==> src/rtl/crc32_frame_engine_if.sv <==
// crc32_frame_engine_if: beat stream into the CRC engine and its result/status outputs.
interface crc32_frame_engine_if #(
   parameter int DATA_WIDTH = 64
);
   localparam int KEEP_WIDTH = DATA_WIDTH / 8;
   logic [DATA_WIDTH-1:0] i_data;
   logic [KEEP_WIDTH-1:0] i_keep;
   logic                  i_valid;
   logic                  i_last;
   logic                  i_flush;
   logic [31:0]           o_crc;
   logic                  o_crc_valid;
   logic                  o_fcs_ok;
   logic                  o_err;
   logic [31:0]           o_crc_state;
   logic [15:0]           o_byte_cnt;
   modport master (
      output i_data, i_keep, i_valid, i_last, i_flush,
      input  o_crc, o_crc_valid, o_fcs_ok, o_err, o_crc_state, o_byte_cnt
   );
   modport slave (
      input  i_data, i_keep, i_valid, i_last, i_flush,
      output o_crc, o_crc_valid, o_fcs_ok, o_err, o_crc_state, o_byte_cnt
   );
endinterface

==> src/rtl/crc32_frame_engine.sv <==
// crc32_frame_engine: one-beat-per-cycle reflected CRC-32 (IEEE 802.3) over keep-qualified frames,
// with FCS residue check, byte count and illegal-keep detection.
module crc32_frame_engine #(
   parameter int          DATA_WIDTH  = 64,
   parameter logic [31:0] CRC_INIT    = 32'hFFFFFFFF,
   parameter logic [31:0] CRC_XOROUT  = 32'hFFFFFFFF,
   parameter logic [31:0] CRC_RESIDUE = 32'hDEBB20E3
) (
   input logic                 i_clk,
   input logic                 i_reset_n,
   crc32_frame_engine_if.slave bus
);
   localparam int KEEP_WIDTH = DATA_WIDTH / 8;
   localparam logic [KEEP_WIDTH-1:0] KEEP_ONE = KEEP_WIDTH'(1);
   typedef enum logic {IDLE, ACTIVE} state_t;
   state_t      state_q, state_d;
   logic [31:0] crc_state_q, crc_state_d, crc_q, crc_d, crc_next;
   logic [15:0] byte_cnt_q, byte_cnt_d;
   logic [16:0] byte_sum;
   logic        crc_valid_q, crc_valid_d, fcs_ok_q, fcs_ok_d, err_q, err_d, keep_ok;

   function automatic logic [31:0] crc_update(input logic [31:0] c, input logic [DATA_WIDTH-1:0] d,
                                              input logic [KEEP_WIDTH-1:0] k);
      logic [31:0] r;
      r = c;
      for (int i = 0; i < KEEP_WIDTH; i++)
         for (int j = 0; j < 8; j++)
            if (k[i]) r = {1'b0, r[31:1]} ^ ((r[0] ^ d[8*i+j]) ? 32'hEDB88320 : 32'h0);
      return r;
   endfunction

   always_comb begin
      keep_ok = bus.i_last ? (bus.i_keep != '0 && (bus.i_keep & (bus.i_keep + KEEP_ONE)) == '0)
                           : &bus.i_keep;
      crc_next = crc_update(state_q == ACTIVE ? crc_state_q : CRC_INIT, bus.i_data, bus.i_keep);
      byte_sum = (state_q == ACTIVE ? {1'b0, byte_cnt_q} : 17'd0) + 17'($countones(bus.i_keep));
      state_d = state_q;
      crc_state_d = crc_state_q;
      crc_d = crc_q;
      byte_cnt_d = byte_cnt_q;
      fcs_ok_d = fcs_ok_q;
      crc_valid_d = 1'b0;
      err_d = 1'b0;
      // flush beats any beat presented alongside it
      if (bus.i_flush) begin
         state_d = IDLE;
         crc_state_d = CRC_INIT;
         byte_cnt_d = '0;
      end else if (bus.i_valid && !keep_ok) begin
         state_d = IDLE;
         err_d = 1'b1;
      end else if (bus.i_valid) begin
         state_d = bus.i_last ? IDLE : ACTIVE;
         crc_state_d = crc_next;
         byte_cnt_d = byte_sum[16] ? 16'hFFFF : byte_sum[15:0];
         crc_valid_d = bus.i_last;
         crc_d = bus.i_last ? crc_next ^ CRC_XOROUT : crc_q;
         fcs_ok_d = bus.i_last ? crc_next == CRC_RESIDUE : fcs_ok_q;
      end
   end

   always_ff @(posedge i_clk or negedge i_reset_n)
      if (!i_reset_n) begin
         state_q <= IDLE;
         crc_state_q <= CRC_INIT;
         crc_q <= '0;
         byte_cnt_q <= '0;
         crc_valid_q <= 1'b0;
         fcs_ok_q <= 1'b0;
         err_q <= 1'b0;
      end else begin
         state_q <= state_d;
         crc_state_q <= crc_state_d;
         crc_q <= crc_d;
         byte_cnt_q <= byte_cnt_d;
         crc_valid_q <= crc_valid_d;
         fcs_ok_q <= fcs_ok_d;
         err_q <= err_d;
      end

   assign bus.o_crc = crc_q;
   assign bus.o_crc_valid = crc_valid_q;
   assign bus.o_fcs_ok = fcs_ok_q;
   assign bus.o_err = err_q;
   assign bus.o_crc_state = crc_state_q;
   assign bus.o_byte_cnt = byte_cnt_q;
endmodule

==> src/flat_wrapper.sv <==
// flat-port wrapper written by rule: the top's interface ports become plain ports
module crc32_frame_engine_flat 
#(
   parameter int          DATA_WIDTH  = 64,
   parameter logic [31:0] CRC_INIT    = 32'hFFFFFFFF,
   parameter logic [31:0] CRC_XOROUT  = 32'hFFFFFFFF,
   parameter logic [31:0] CRC_RESIDUE = 32'hDEBB20E3
)
  (i_clk, i_reset_n, bus_i_data, bus_i_keep, bus_i_valid, bus_i_last, bus_i_flush, bus_o_crc, bus_o_crc_valid, bus_o_fcs_ok, bus_o_err, bus_o_crc_state, bus_o_byte_cnt);
  crc32_frame_engine_if #(.DATA_WIDTH(DATA_WIDTH)) bus_i ();
  input logic i_clk;
  input logic i_reset_n;
  input wire logic [$bits(bus_i.i_data)-1:0] bus_i_data;
  input wire logic [$bits(bus_i.i_keep)-1:0] bus_i_keep;
  input wire logic [$bits(bus_i.i_valid)-1:0] bus_i_valid;
  input wire logic [$bits(bus_i.i_last)-1:0] bus_i_last;
  input wire logic [$bits(bus_i.i_flush)-1:0] bus_i_flush;
  output wire logic [$bits(bus_i.o_crc)-1:0] bus_o_crc;
  output wire logic [$bits(bus_i.o_crc_valid)-1:0] bus_o_crc_valid;
  output wire logic [$bits(bus_i.o_fcs_ok)-1:0] bus_o_fcs_ok;
  output wire logic [$bits(bus_i.o_err)-1:0] bus_o_err;
  output wire logic [$bits(bus_i.o_crc_state)-1:0] bus_o_crc_state;
  output wire logic [$bits(bus_i.o_byte_cnt)-1:0] bus_o_byte_cnt;
  assign bus_i.i_data = bus_i_data;
  assign bus_i.i_keep = bus_i_keep;
  assign bus_i.i_valid = bus_i_valid;
  assign bus_i.i_last = bus_i_last;
  assign bus_i.i_flush = bus_i_flush;
  assign bus_o_crc = bus_i.o_crc;
  assign bus_o_crc_valid = bus_i.o_crc_valid;
  assign bus_o_fcs_ok = bus_i.o_fcs_ok;
  assign bus_o_err = bus_i.o_err;
  assign bus_o_crc_state = bus_i.o_crc_state;
  assign bus_o_byte_cnt = bus_i.o_byte_cnt;
  crc32_frame_engine #(.DATA_WIDTH(DATA_WIDTH), .CRC_INIT(CRC_INIT), .CRC_XOROUT(CRC_XOROUT), .CRC_RESIDUE(CRC_RESIDUE)) u_core (.i_clk(i_clk), .i_reset_n(i_reset_n), .bus(bus_i));
endmodule
==> config.mk <==
export PLATFORM = asap7
export DESIGN_NAME = crc32_frame_engine_flat
export DESIGN_NICKNAME = d
export VERILOG_FILES = /design/src/rtl/crc32_frame_engine_if.sv /design/src/rtl/crc32_frame_engine.sv /design/src/flat_wrapper.sv
export SDC_FILE = /design/constraint.sdc
export NUM_CORES = 1
export LEC_CHECK = 0
export BUFFER_PORTS_ARGS = -buffer_cell BUFx2_ASAP7_75t_R
export CORE_UTILIZATION = 50
export CORNER = WC
export DETAILED_ROUTE_END_ITERATION = 7
export PLACE_DENSITY = 0.68
export SLEW_MARGIN = 15
export SYNTH_ARGS = -nofsm -noshare
export SYNTH_HDL_FRONTEND = slang
export SYNTH_SLANG_ARGS = --single-unit
==> constraint.sdc <==
# times in ps, capacitances in fF
create_clock -name i_clk -period 4580 [get_ports i_clk]
set_input_delay 229 -clock i_clk [delete_from_list [all_inputs] [get_ports i_clk]]
set_output_delay 229 -clock i_clk [all_outputs]
set_load 0.5 [all_outputs]
## Word-level counts from Yosys, hierarchy flattened

Index checks and enable logic that the tools add are counted.
W data, S select, Z words.

| storage, ports and cells | value |
|---|---|
| output and inout port bits | 83 |
| bits of input ports | 77 |
| logic and storage cells | 307 |
| flip-flop bits (word level) | 84 |

| operators by class | value |
|---|---|
| muxes and demuxes | 147 |
| reduce and logical (&&, ||, !) cells | 10 |
| equality and inequality tests | 2 |
| $add $sub $neg | 9 |
| bitwise gates (word level) | 132 |

Operator list:

| operator | count |
|---|---|
| $mux W32 | 132 |
| $xor A31 B32 Y32 | 64 |
| $mux W16 | 5 |
| $add A17 B17 Y17 | 4 |
| $xor A1 B1 Y1 | 64 |
| $eq A32 B32 Y1 const B | 1 |
| $not A32 Y32 | 1 |
| $mux W1 | 10 |
| $add A1 B1 Y2 | 4 |
| $add A8 B1 Y8 const B | 1 |
| $and A8 B8 Y8 | 1 |
| $logic_not A8 Y1 | 1 |
| $reduce_and A8 Y1 | 1 |
| $reduce_bool A8 Y1 | 1 |
| $reduce_and A4 Y1 | 1 |
| $reduce_bool A3 Y1 | 1 |
| $logic_and A1 B1 Y1 | 2 |
| $ne A2 B2 Y1 const B | 1 |
| $not A1 Y1 | 2 |
| $reduce_and A2 Y1 | 1 |
| $reduce_bool A2 Y1 | 1 |
| $logic_not A1 Y1 | 1 |

## Logic depth before layout (Yosys ltp)

Gate-level depths: netlist of the first run.

| logic depth | value |
|---|---|
| word-level depth | 260 |
| depth in mapped cells | 46 |
| depth with buffers taken out | 38 |

## Worst setup path after synthesis of the first run

Ideal clock, no wire load.

| timing | value |
|---|---|
| path type | input-to-reg |
| start | input bus_i_data[3] |
| end | register u_core.fcs_ok_q, in the netlist u_core.bus.o_fcs_ok |
| path buffers | 5 |
| data arrival time | 2478.4 ps |
| stages on the path | 43 |
| path slack | 2062.5 ps |
| path through | BUFx3 > XOR2x2 > OR4x1 > AO33x2 > AOI21x1 > XNOR2x2 > OR3x2 > OR3x1 > AND5x1 > BUFx2 > OR3x1 > AND3x1 > OR5x1 > NAND2x2 > XNOR2x2 > AND3x1 > OR4x1 > BUFx6f > [... 7 more ...] > OA211x2 > OR3x1 > BUFx6f > BUFx12f > AO21x1 > OR4x1 > OR5x1 > OA211x2 > OA221x2 > XOR2x2 > XNOR2x1 > OR3x1 > AO31x2 > OR5x1 > OR5x1 > OR4x1 > OR5x1 > OAI22x1 |

| on the way | value |
|---|---|
| longest elaborated chain between the ends | 145 |
| elaborated cells between the ends (all ways) | 235 |
| classes of those cells | eq/ne (1); mux (117); bitwise (117) |

RTL lines:

| element | line | text |
|---|---|---|
| from (decl) | flat_wrapper.sv:13 | `input wire logic [$bits(bus_i.i_data)-1:0] bus_i_data;` |
| $xor A1 B1 Y1 (*) | crc32_frame_engine.sv:28 | `if (k[i]) r = {1'b0, r[31:1]} ^ ((r[0] ^ d[8*i+j]) ? 32'hEDB88320 : 32'h0);` |
| $mux W32 (*) | crc32_frame_engine.sv:28 |  |
| $xor A31 B32 Y32 (*) | crc32_frame_engine.sv:28 |  |
| $mux W32 (*) | crc32_frame_engine.sv:28 |  |
| $xor A31 B32 Y32 | crc32_frame_engine.sv:28 |  |
| $mux W32 (*) | crc32_frame_engine.sv:28 |  |
| $xor A31 B32 Y32 | crc32_frame_engine.sv:28 |  |
| $mux W32 (*) | crc32_frame_engine.sv:28 |  |
| [... 129 more ...] | -- |  |
| $mux W32 (*) | crc32_frame_engine.sv:28 |  |
| $xor A31 B32 Y32 | crc32_frame_engine.sv:28 |  |
| $mux W32 (*) | crc32_frame_engine.sv:28 |  |
| $xor A1 B1 Y1 | crc32_frame_engine.sv:28 |  |
| $mux W32 | crc32_frame_engine.sv:28 |  |
| $xor A31 B32 Y32 | crc32_frame_engine.sv:28 |  |
| $mux W32 (*) | crc32_frame_engine.sv:28 |  |
| $eq A32 B32 Y1 (*) | crc32_frame_engine.sv:58 | `fcs_ok_d = bus.i_last ? crc_next == CRC_RESIDUE : fcs_ok_q;` |
| to (signal assigned) | crc32_frame_engine.sv:77 | `fcs_ok_q <= fcs_ok_d;` |
| to (decl) | crc32_frame_engine.sv:20 | `logic crc_valid_q, crc_valid_d, fcs_ok_q, fcs_ok_d, err_q, err_d, keep_ok;` |

Mark *: on every way between the ends. The rest lies on a longest branch, timed or not.
A chain may end at the register's enable or synchronous reset.

## Final worst setup path of the first run

| timing | value |
|---|---|
| start | input bus_i_keep[0] |
| end | register u_core.fcs_ok_q, in the netlist u_core.bus.o_fcs_ok |

| on the way | value |
|---|---|
| longest elaborated chain between the ends | 150 |
| elaborated cells between the ends (all ways) | 265 |
| classes of those cells | add/sub (1); eq/ne (1); mux (128); bitwise (128); reduce/logical (7) |

RTL lines:

| element | line | text |
|---|---|---|
| from (decl) | flat_wrapper.sv:14 | `input wire logic [$bits(bus_i.i_keep)-1:0] bus_i_keep;` |
| $mux W32 | crc32_frame_engine.sv:28 |  |
| $xor A1 B1 Y1 or $xor A31 B32 Y32 (tied branches) | crc32_frame_engine.sv:28 |  |
| $mux W32 | crc32_frame_engine.sv:28 |  |
| $xor A31 B32 Y32 or $xor A1 B1 Y1 (tied branches) | crc32_frame_engine.sv:28 |  |
| $mux W32 | crc32_frame_engine.sv:28 |  |
| $xor A31 B32 Y32 or $xor A1 B1 Y1 (tied branches) | crc32_frame_engine.sv:28 |  |
| $mux W32 | crc32_frame_engine.sv:28 |  |
| $xor A31 B32 Y32 | crc32_frame_engine.sv:28 |  |
| [... 134 more ...] | -- |  |
| $mux W32 | crc32_frame_engine.sv:28 |  |
| $xor A31 B32 Y32 or $xor A1 B1 Y1 (tied branches) | crc32_frame_engine.sv:28 |  |
| $mux W32 | crc32_frame_engine.sv:28 |  |
| $xor A31 B32 Y32 or $xor A1 B1 Y1 (tied branches) | crc32_frame_engine.sv:28 |  |
| $mux W32 | crc32_frame_engine.sv:28 |  |
| $xor A31 B32 Y32 | crc32_frame_engine.sv:28 |  |
| $mux W32 | crc32_frame_engine.sv:28 |  |
| $eq A32 B32 Y1 | crc32_frame_engine.sv:58 |  |

Several ways; a longest one is shown, not always the timed one.

==> results of run 1 <==
[worst register-to-register path, delay by kind of cell (launching register included)]
kind                      cells  stage delay [ps]
AOI/OAI and AO/OA            11              602
xor gates and xnor gates      6              449
buffers and inverters         3              357
and+or+nand+nor              19             1560
DFF                           1               89
[stage by stage]
step	std cells	utilization
global route	3478	0.519
floorplan	3217	-
CTS	3478	0.519
finish	3478	0.519
global placement	3462	0.515
detailed placement	3462	0.515
[worst max-delay path by stage]
stage / startpoint / end / slack [ps] / cells past startpoint
after floorplan: bus_i_data[3] / u_core.bus.o_fcs_ok / 2063 / 43
after global placement: bus_i_keep[0] / u_core.bus.o_fcs_ok / 1472 / 39
after detailed placement: bus_i_keep[0] / u_core.bus.o_fcs_ok / 1423 / 39
after CTS: bus_i_keep[0] / u_core.bus.o_fcs_ok / 1504 / 39
after global routing: bus_i_keep[0] / u_core.bus.o_fcs_ok / 1402 / 39
final: bus_i_keep[0] / u_core.bus.o_fcs_ok / 1453 / 39
[report_power, final]
part           internal, W   total, W  switching, W
clock network   0.00000669  0.0000137    0.00000693
registers        0.0000174  0.0000192    0.00000159
logic             0.000300   0.000575      0.000272
[cell type report]
| class | instances | area [um^2] | area share |
|---|---|---|---|
| Multi-Input combinational cell | 2673 | 319 | 0.824 |
| Tie cell | 84 | 3.67 | 0.00950 |
| Sequential cell | 84 | 31.8 | 0.0823 |
| Inverter | 184 | 8.25 | 0.0213 |
| Timing Repair Buffer | 184 | 13.7 | 0.0355 |
| Tap cell | 253 | 7.38 | 0.0191 |
| Clock inverter | 6 | 1.28 | 0.00332 |
| Clock buffer | 10 | 1.78 | 0.00460 |
[registers in the layout, indices dropped and copies added, names as in the netlist]
register	count
u_core.bus.o_fcs_ok	1
u_core.bus.o_crc	32
u_core.state_q	1
u_core.bus.o_crc_state	32
u_core.bus.o_byte_cnt	16
u_core.bus.o_err	1
u_core.bus.o_crc_valid	1
[placed cells by master (no fill, tap or decap), types with 84 or more instances in the layout]
cell / instances
NOR2x1: 119
XNOR2x2: 384
DFFASRHQNx1: 84
INVx1: 172
NAND2x1: 169
AND3x1: 135
OA21x2: 131
OR4x1: 106
OR3x1: 156
TIEHIx1: 84
OAI21x1: 84
AND4x1: 99
AO21x1: 258
BUFx2: 169
AND2x2: 225
[cells by family (layout without fill, tap and decap cells)]
group	Yosys count	count (layout)	share of synthesized area
other	1	84	0.000117
xor gates and xnor gates	471	471	0.203
DFF	84	84	0.0851
AOI/OAI and AO/OA	914	914	0.309
buffers and inverters	376	384	0.0626
and+or+nand+nor	1281	1281	0.337
adders and majority gates	7	7	0.00363
[per-layer routing]
layer,track usage,vias to the layer above,share of wire
M3,0.319,2513,0.51
M5,0.0168,4,0.018
M4,0.0344,219,0.12
M2,0.338,17900,0.35
M6,0,0,0.00018
M7,0,-,0
M1,-,11500,-
==> summary.txt, run 1 <==
Critical path
  • Critical setup path kind: primary input to flip-flop
  • CP bufs+invs: 4
  • Startpoint types: primary input
  • FF-to-FF setup slack: 1492 ps
  • CP top delay family: simple AND/OR/NAND/NOR gates
  • R2R depth: 39
  • Critical path arrival: 3171 ps
  • Worst EP required: 4624 ps
  • Reg2reg start: u_core.state_q
  • Critical-path top delay cell: OR5x1
  • Worst-path maximum fanout: between 40 and 50
  • CP Capture Type: flip-flop
  • R2R Path End: u_core.bus.o_fcs_ok
  • Slowest stage delay, CP: roughly 150 ps

Pwr
  • Leak pwr: 3960 nW
  • PwrDens: 1570 nW/um^2
  • Power Total: 0.000608 W
  • Maximum vdd ir drop: 1.14 mV

Floorplan
  • Die Wd: 29.4 um
  • Starting Density: 0.502
  • Die Y: 29.4 um
  • FP Rows: 101
  • Die footprint: 861 um^2
  • Boundary pin count: 160
  • Core area: 745 um^2

Cells and area
  • Share of cells above drive strength 1: 0.404
  • Area grow syn2layout: 3.38%
  • Post-route cell area: 387 um^2
  • ANT cells: 0
  • # nets final: 3,303
  • Fillers: 3,973

Synthesis
  • Synthesized area: 374 um^2
  • Yosys top cell by area: XNOR2x2
  • Most frequent cell after synthesis: XNOR2x2
  • Flops & latches, synth: 84
  • Sequential cell area fraction in the yosys report: 0.0851
  • Synth top area cells: XNOR2x2, DFFASRHQNx1, AO21x1
  • Warnings, synthesis: 1
  • Top cell type's share of synthesized area: 0.165
  • Ys flop type: DFFASRHQNx1
  • Netlist cell types: 55
  • Synthesized area per cell: 0.119 um^2
  • Post-Synthesis Cells: roughly 3,100
  • Most frequent cells after synthesis: XNOR2x2, AO21x1, AND2x2, INVx1, NAND2x1
  • Ys async rst share: 1.00

Routing
  • Routed wire per std cell: 3.17 um
  • DR vias/cell: 9.24
  • Drt pass-1 iters: 6
  • M3 Wirelength: 5.67 mm
  • Final WL: 11.0 mm
  • DR vias: 32,200
  • Detail Route Antenna Nets: 0
  • WL M4: around 1.3 mm
  • DRC viols: 0
  • M2 WL: 3.84 mm
  • Initial DRC Count: roughly 830

Clock network
  • CTS hold repair buffers: 0
  • H-tree depth: 3
  • Total setup buffers inserted after CTS: 0
  • Worst-Skew Late Latency: approximately 80 ps
  • TritonCTS buffer count: 9
  • CTS tree: built
  • Clk slew on worst S/H paths: 28 ps
  • Clock buffer depth: 2
  • CTS Sinks: 84
  • Resized cells post-CTS: 0
  • Root buf cell: BUFx8

Place
  • HPWL after DPL: 9.00 mm
  • # port buffers: 159
  • Placement-stage cell area: 384 um^2
  • Dpl ws: 1423 ps
  • GPL Wtd Cong: 0.652

Global routing
  • Global-route wire length before repair: ~16 mm
  • Vias in the first global route: ~28,000
  • GRT Total Usage: 0.147
  • Pin count of the biggest net entering global routing: 67
  • Grt ovf: 0

Timing
  • Hold WS: 86.1 ps
  • Worst Tran Pin Value: 254 ps
  • Fmax: 0.320 GHz
  • Final Skew: 5.57 ps
  • Max transition margin: 0.208
  • Max Slew Vio Count: 0
  • Tmin final: 3127 ps
  • Final Hold Fails: 0
  • Setup TNS Final: 0 ps
  • Setup slack after layout: between 1000 and 1500 ps
  • Final setup vio count: 0
  • Tcrit/Tclk final: 0.683
  • RSZ-0062 raised after global routing: false

Flow run
  • Maximum capacitance violations: 0

Status
  • Status: finished, final reports clean

Min path
  • Min-Delay Path Class: flip-flop to flip-flop
  • Min-delay src: u_core.bus.o_byte_cnt[11]
  • Hold path depth: 1
  • Endpoint of the worst hold path: u_core.bus.o_byte_cnt[11]
No activity file was read; power rests on OpenSTA's default activity.
==> run 2: changes to the inputs <==
Settings changed: ABC_AREA set to 1.
Clock period 4580 ps to 2960 ps, I/O delays scaled along.
==> run 2 against run 1 <==
Sequential share of layout area is 1.1 points lower; cell count increased by 27%; total power rose by 23%; global-route usage is 0.73 points lower; critical endpoint unchanged; clock-buffer cell count grew 4; critical path type is now flip-flop to flip-flop.
==> summary.txt, run 2 <==
Floorplan
  • Core area: 842 um^2 (was 745 um^2)
  • Die Wd: 31.2 um (was 29.4 um)
  • Die Y: 31.2 um (was 29.4 um)
  • Starting Density: 0.507 (was 0.502)
  • Boundary pin count: 160 (unchanged)
  • Die footprint: 975 um^2 (was 861 um^2)
  • FP Rows: 107 (was 101)

Cells and area
  • Most common cell after layout, fill and taps aside: AOI21x1 (was XNOR2x2)
  • Most frequent cells in the layout: AOI21x1, OAI21x1, INVx1, NOR2x1, NAND2x1 (was XNOR2x2, AO21x1, AND2x2, INVx1)
  • Area grow syn2layout: 4.25% (was 3.38%)
  • Share of cells above drive strength 1: 0.215 (was 0.404)
  • Fillers: 4,850 (was 3,973)
  • Core Util, Final: 0.528 (was 0.519)
  • # nets final: 4,220 (was 3,303)
  • Area of the multi-input gates: 358 um^2 (was 319 um^2)
  • Register Area: 31.8 um^2 (unchanged)
  • Non-Filler Instances: 4,409 (was 3,478)
  • ANT cells: 0 (unchanged)

Critical path
  • Startpoint types: flip-flop (was primary input)
  • Slowest stage delay, CP: 137 ps (was 153 ps)
  • Top cell by count, worst path: OAI21x1
  • CP Capture Type: flip-flop (unchanged)
  • Worst EP required: 3011 ps (was 4624 ps)
  • Critical path arrival: 2910 ps (was 3171 ps)
  • Worst-path maximum fanout: 27 (was 47)
  • Critical-path top delay cell: BUFx2 (was OR5x1)
  • Critical setup path kind: flip-flop to flip-flop (was primary input to flip-flop)

Timing
  • Max transition margin: 0.210 (was 0.208)
  • Fmax: 0.350 GHz
  • Final Skew: 5.24 ps (was 5.57 ps)
  • Final Hold Fails: 0 (unchanged)
  • Tcrit/Tclk final: 0.966
  • Final setup vio count: 0 (unchanged)
  • Hold WS: 85.1 ps (was 86.1 ps)
  • Setup TNS Final: 0 ps (unchanged)
  • Worst Tran Pin Value: 253 ps (was 254 ps)
  • Tmin final: 2859 ps
  • RSZ-0062 raised after global routing: false (unchanged)
  • Max Slew Vio Count: 0 (unchanged)

Routing
  • Initial DRC Count: 517 (was 829)
  • DRC viols: 0 (unchanged)
  • Final WL: 11.6 mm (was 11.0 mm)
  • DR vias/cell: 7.94 (was 9.24)
  • Drt pass-1 iters: 6 (unchanged)
  • DR vias: 35,000 (was 32,200)
  • Routed wire per std cell: 2.63 um (was 3.17 um)
  • Detail Route Antenna Nets: 0 (unchanged)

Clock network
  • CTS tree: built (unchanged)
  • CTS Sinks: 84 (unchanged)
  • Total setup buffers inserted after CTS: 0 (unchanged)
  • Resized cells post-CTS: 0 (unchanged)
  • H-tree depth: 3 (unchanged)
  • Worst-Skew Late Latency: 78 ps (was 79 ps)
  • Clock buffer depth: 2 (unchanged)
  • CTS hold repair buffers: 0 (unchanged)
  • TritonCTS buffer count: 9 (unchanged)
  • Clk slew on worst S/H paths: 25 ps (was 28 ps)
  • Root buf cell: BUFx8 (unchanged)

Synthesis
  • Post-Synthesis Cells: 3,951 (was 3,134)
  • Ys async rst share: 1.00 (unchanged)
  • Yosys top cell by area: AOI21x1 (was XNOR2x2)
  • Warnings, synthesis: 1 (unchanged)
  • Synthesized area per cell: 0.108 um^2 (was 0.119 um^2)
  • Synthesized area: 427 um^2 (was 374 um^2)
  • Most frequent cells after synthesis: AOI21x1, OAI21x1, INVx1, NOR2x1, NAND2x1 (was XNOR2x2, AO21x1, AND2x2, INVx1, NAND2x1)
  • Flops & latches, synth: 84 (unchanged)
  • Sequential cell area fraction in the yosys report: 0.0746 (was 0.0851)
  • Synth top area cells: AOI21x1, OAI21x1, XOR2x2 (was XNOR2x2, DFFASRHQNx1, AO21x1)
  • Netlist cell types: 43 (was 55)
  • Most frequent cell after synthesis: AOI21x1 (was XNOR2x2)
  • Top cell type's share of synthesized area: 0.152 (was 0.165)
  • Ys flop type: DFFASRHQNx1 (unchanged)

Global routing
  • Vias in the first global route: 30,200 (was 27,800)
  • Pin count of the biggest net entering global routing: 54 (was 67)
  • Grt ovf: 0 (unchanged)
  • Global-route wire length before repair: 17.2 mm (was 16.1 mm)
  • GRT Total Usage: 0.140 (was 0.147)

Pwr
  • Power Total: 0.000748 W (was 0.000608 W)
  • Net Switching: 0.000420 W (was 0.000280 W)
  • Leak pwr: 4220 nW (was 3960 nW)
  • PwrDens: 1680 nW/um^2 (was 1570 nW/um^2)
  • Net Sw Frac: 0.561 (was 0.461)
  • Combinational fraction of design power: 0.918 (was 0.946)
  • Maximum vdd ir drop: 0.871 mV (was 1.14 mV)
  • Int Power: 0.000324 W (about the same)
  • Sequential share of power: 0.055 (was 0.032)
  • Clock power frac: 0.027 (was 0.022)

Place
  • HPWL after DPL: 9.95 mm (was 9.00 mm)
  • Placed Cells: 4,392 (was 3,462)
  • # port buffers: 159 (unchanged)
  • GPL Wtd Cong: 0.646 (was 0.652)

Status
  • Status: finished, final reports clean (unchanged)

Flow run
  • Maximum capacitance violations: 0 (unchanged)

Min path
  • Min-Delay Path Class: flip-flop to flip-flop (unchanged)
==> run 2: cell count changes in the layout (fill, tap and decap cells not counted), moves of 140 or more <==
cell     before  now
NAND3x1      46  186
OAI21x1      84  521
NOR2x1      119  488
XOR2x2       71  268
NAND2x1     169  472
XNOR2x2     384   20
INVx1       172  494
AOI21x1      73  556
==> run 2: routing by layer <==
| layer | routed length [um] | GRT usage |
|---|---|---|
| M7 | 0 | 0 |
| M6 | 0 | 0 |
| M5 | 164 | 0.0121 |
| M4 | 1270 | 0.0237 |
| M3 | 5790 | 0.293 |
| M2 | 4380 | 0.344 |
==> run 2: cell families after synthesis <==
family                   synth area share
adder cells (fa/ha/maj)           0.00287
AO/OA/AOI/OAI                       0.372
buffers and inverters              0.0870
flip-flops                         0.0746
XOR/XNOR                            0.108
AND/OR/NAND/NOR                     0.355
other                            0.000102
==> run 2: power groups by stage <==
stage	Clock, W	Sequential [W]	Combinational [W]
after floorplan	0	0.0000398	0.000594
after CTS	0.0000201	0.0000411	0.000683
after global placement	0	0.0000416	0.000678
after detailed placement	0	0.0000416	0.000681
final	0.0000202	0.0000412	0.000687
after global routing	0.0000209	0.0000416	0.000715
==> run 2: path summary, 6_finish.rpt <==
path	from	to	slack, ps	depth (start not counted)
worst max-delay path	u_core.state_q	u_core.bus.o_fcs_ok	101	57
max in group asynchronous	i_reset_n	u_core.bus.o_crc_state[25]	2556	2
worst min register to register	u_core.bus.o_crc_state[23]	u_core.bus.o_crc_state[23]	85	1
worst min-delay path	u_core.bus.o_crc_state[23]	u_core.bus.o_crc_state[23]	85	1
worst max register to register	u_core.state_q	u_core.bus.o_fcs_ok	101	57
min in group asynchronous	i_reset_n	u_core.bus.o_byte_cnt[0]	110	1
==> run 2: layout make-up <==
class / count / area share
tie cells: 84 / 0.00825
inverters: 530 / 0.0538
repair buffers: 236 / 0.0395
flip-flops and latches: 84 / 0.0715
clock buffers: 14 / 0.00504
well taps: 268 / 0.0176
multi-input cells: 3192 / 0.804
clock inverters: 1 / 0.000164
==> run 2: worst max-delay path, delay by kind of cell, from the launching register on <==
kind / cells / cell delay, ps
simple gates: 26 / 1186
flops: 1 / 131
buf+inv: 8 / 598
compound gates: 22 / 797
xor+xnor: 1 / 76
==> run 2: per-stage QoR <==
step	setup slack, ps	area, um^2
after floorplan	581	431
after global placement	174	443
after detailed placement	133	443
after CTS	161	445
after global routing	3.09	445
final	101	445
==> run 3: changes to the inputs <==
Settings changed: CELL_PAD_IN_SITES_DETAIL_PLACEMENT set to 1, CELL_PAD_IN_SITES_GLOBAL_PLACEMENT set to 1, PLACE_DENSITY 0.68 to 0.84.
==> run 3 against run 2 <==
Via count rose by 1.8%; cell count fell by 0.16%; critical path depth stayed put; clock power is 5% higher; sequential share of layout area about the same; die area unchanged; maximum frequency increased by 0.51%; non-clock buffer count decreased by 8; register-to-register slack gained 14 ps; worst hold slack got worse by 0.68 ps; setup slack improved by 14 ps; total power increased by 1.0%.
==> summary.txt, run 3 (synthesis gave the netlist of run 2 again) <==
Timing
  • Final setup vio count: 0 (unchanged)
  • Max Slew Vio Count: 0 (unchanged)
  • RSZ-0062 raised after global routing: false (unchanged)
  • Setup TNS Final: 0 ps (unchanged)
  • Final Skew: 4.61 ps (was 5.24 ps)
  • Tcrit/Tclk final: 0.961 (was 0.966)
  • Worst Tran Pin Value: 266 ps (was 253 ps)
  • Final Hold Fails: 0 (unchanged)
  • Max transition margin: 0.170 (was 0.210)
  • Fmax: 0.352 GHz (was 0.350 GHz)
  • Tmin final: 2844 ps (was 2859 ps)

Cells and area
  • Post-route cell area: 445 um^2 (about the same)
  • Most common cell after layout, fill and taps aside: AOI21x1 (unchanged)
  • Fillers: 6,666 (was 4,850)
  • ANT cells: 0 (unchanged)
  • Most frequent cells in the layout: AOI21x1, OAI21x1, INVx1, NOR2x1, NAND2x1 (unchanged)
  • Area of the multi-input gates: 358 um^2 (unchanged)
  • Register Area: 31.8 um^2 (unchanged)
  • # nets final: 4,212 (was 4,220)
  • Share of cells above drive strength 1: 0.213 (was 0.215)
  • Area grow syn2layout: 4.12% (was 4.25%)

Critical path
  • Slowest stage delay, CP: 129 ps (was 137 ps)
  • Critical path origin: u_core.state_q (unchanged)
  • Critical path arrival: 2892 ps (was 2910 ps)
  • Reg2reg start: u_core.state_q (unchanged)
  • Critical-path top delay cell: DFFASRHQNx1 (was BUFx2)
  • Top cell by count, worst path: OAI21x1 (unchanged)
  • Startpoint types: flip-flop (unchanged)
  • Worst EP required: 3008 ps (was 3011 ps)
  • Worst-path maximum fanout: 27 (unchanged)
  • CP Capture Type: flip-flop (unchanged)
  • Critical setup path kind: flip-flop to flip-flop (unchanged)

Clock network
  • Clk slew on worst S/H paths: 25 ps (about the same)
  • Root buf cell: BUFx8 (unchanged)
  • Clock buffer depth: 2 (unchanged)
  • Worst-Skew Late Latency: 77 ps (was 78 ps)
  • CTS hold repair buffers: 0 (unchanged)
  • CTS tree: built (unchanged)
  • H-tree depth: 3 (unchanged)
  • TritonCTS buffer count: 9 (unchanged)
  • CTS Sinks: 84 (unchanged)

Min path
  • Min-delay src: u_core.bus.o_crc_state[23] (unchanged)
  • Min-Delay Path Class: flip-flop to flip-flop (unchanged)

Routing
  • DR vias: 35,600 (was 35,000)
  • M3 Wirelength: 6.41 mm (was 5.79 mm)
  • Final WL: 12.5 mm (was 11.6 mm)
  • Drt pass-1 iters: 6 (unchanged)
  • DRC viols: 0 (unchanged)
  • WL M4: 1.26 mm (was 1.27 mm)
  • M2 WL: 4.63 mm (was 4.38 mm)
  • Detail Route Antenna Nets: 0 (unchanged)
  • Initial DRC Count: 688 (was 517)
  • DR vias/cell: 8.09 (was 7.94)
  • Routed wire per std cell: 2.83 um (was 2.63 um)

Pwr
  • PwrDens: 1700 nW/um^2 (was 1680 nW/um^2)
  • Maximum vdd ir drop: 0.711 mV (was 0.871 mV)
  • Power Total: 0.000756 W (was 0.000748 W)
  • Leak pwr: 4210 nW (was 4220 nW)

Status
  • Status: finished, final reports clean (unchanged)

Floorplan
  • Boundary pin count: 160 (unchanged)
  • Core area: 842 um^2 (unchanged)
  • Die footprint: 975 um^2 (unchanged)
  • Die Wd: 31.2 um (unchanged)
  • Die Y: 31.2 um (unchanged)
  • Starting Density: 0.507 (unchanged)
  • FP Rows: 107 (unchanged)

Global routing
  • Global-route wire length before repair: 18.5 mm (was 17.2 mm)
  • GRT Total Usage: 0.150 (was 0.140)
  • Vias in the first global route: 32,200 (was 30,200)
  • Pin count of the biggest net entering global routing: 57 (was 54)
  • Grt ovf: 0 (unchanged)

Place
  • # port buffers: 159 (unchanged)
  • Placement-stage cell area: 442 um^2 (was 443 um^2)
  • GPL Wtd Cong: 0.663 (was 0.646)
  • HPWL after DPL: 10.7 mm (was 9.95 mm)

Flow run
  • Maximum capacitance violations: 0 (unchanged)
run 3: report_power, final:
part / switching [W] / leakage (nW) / internal, W
Sequential: 0.00000676 / 216 / 0.0000343
Combinational: 0.000411 / 3950 / 0.000279
Clock: 0.00000918 / 46.2 / 0.0000120
run 3: layout make-up:
type | count | area share
multi-input cells | 3192 | 0.805
repair buffers | 228 | 0.0379
clock buffers | 14 | 0.00518
tie cells | 84 | 0.00826
clock inverters | 2 | 0.000394
well taps | 268 | 0.0176
inverters | 530 | 0.0538
flip-flops and latches | 84 | 0.0716
run 3: through the flow:
step	setup slack [ps]	hold WS [ps]	utilization	std cells
after floorplan	581	80.4	-	4034
final	116	84.4	0.528	4402
after global placement	145	82.8	0.524	4381
after CTS	105	83.8	0.527	4397
after detailed placement	94.0	84.0	0.524	4381
after global routing	19.0	86.4	0.528	4402
run 3: routing by layer:
metal,part of all wire,track usage,up-vias
M7,0,0,-
M6,0.00016,0,0
M5,0.013,0.0102,2
M4,0.10,0.0193,150
M3,0.51,0.328,2111
M2,0.37,0.363,20100
M1,-,-,13200
run 3: critical path: cells and delay by family (launching register included):
| family | cells | cell delay (ps) |
|---|---|---|
| AO/OA/AOI/OAI | 22 | 780 |
| XOR/XNOR | 3 | 228 |
| buffers and inverters | 8 | 567 |
| flip-flops | 1 | 129 |
| AND/OR/NAND/NOR | 24 | 1070 |
run 3: worst paths after layout:
| kind | end | slack, ps | cells past startpoint |
|---|---|---|---|
| worst max-delay path | u_core.bus.o_fcs_ok | 116 | 57 |
| worst min-delay path | u_core.bus.o_crc_state[23] | 84 | 1 |
| worst min register to register | u_core.bus.o_crc_state[23] | 84 | 1 |
| max in group asynchronous | u_core.bus.o_crc_state[26] | 2573 | 2 |
| worst max register to register | u_core.bus.o_fcs_ok | 116 | 57 |
| min in group asynchronous | u_core.bus.o_byte_cnt[15] | 120 | 1 |
run 3: timing repair:
item,in CTS,in global routing
gates resized for setup,0,0
setup endpoints to repair,0,3
setup buffers,0,5
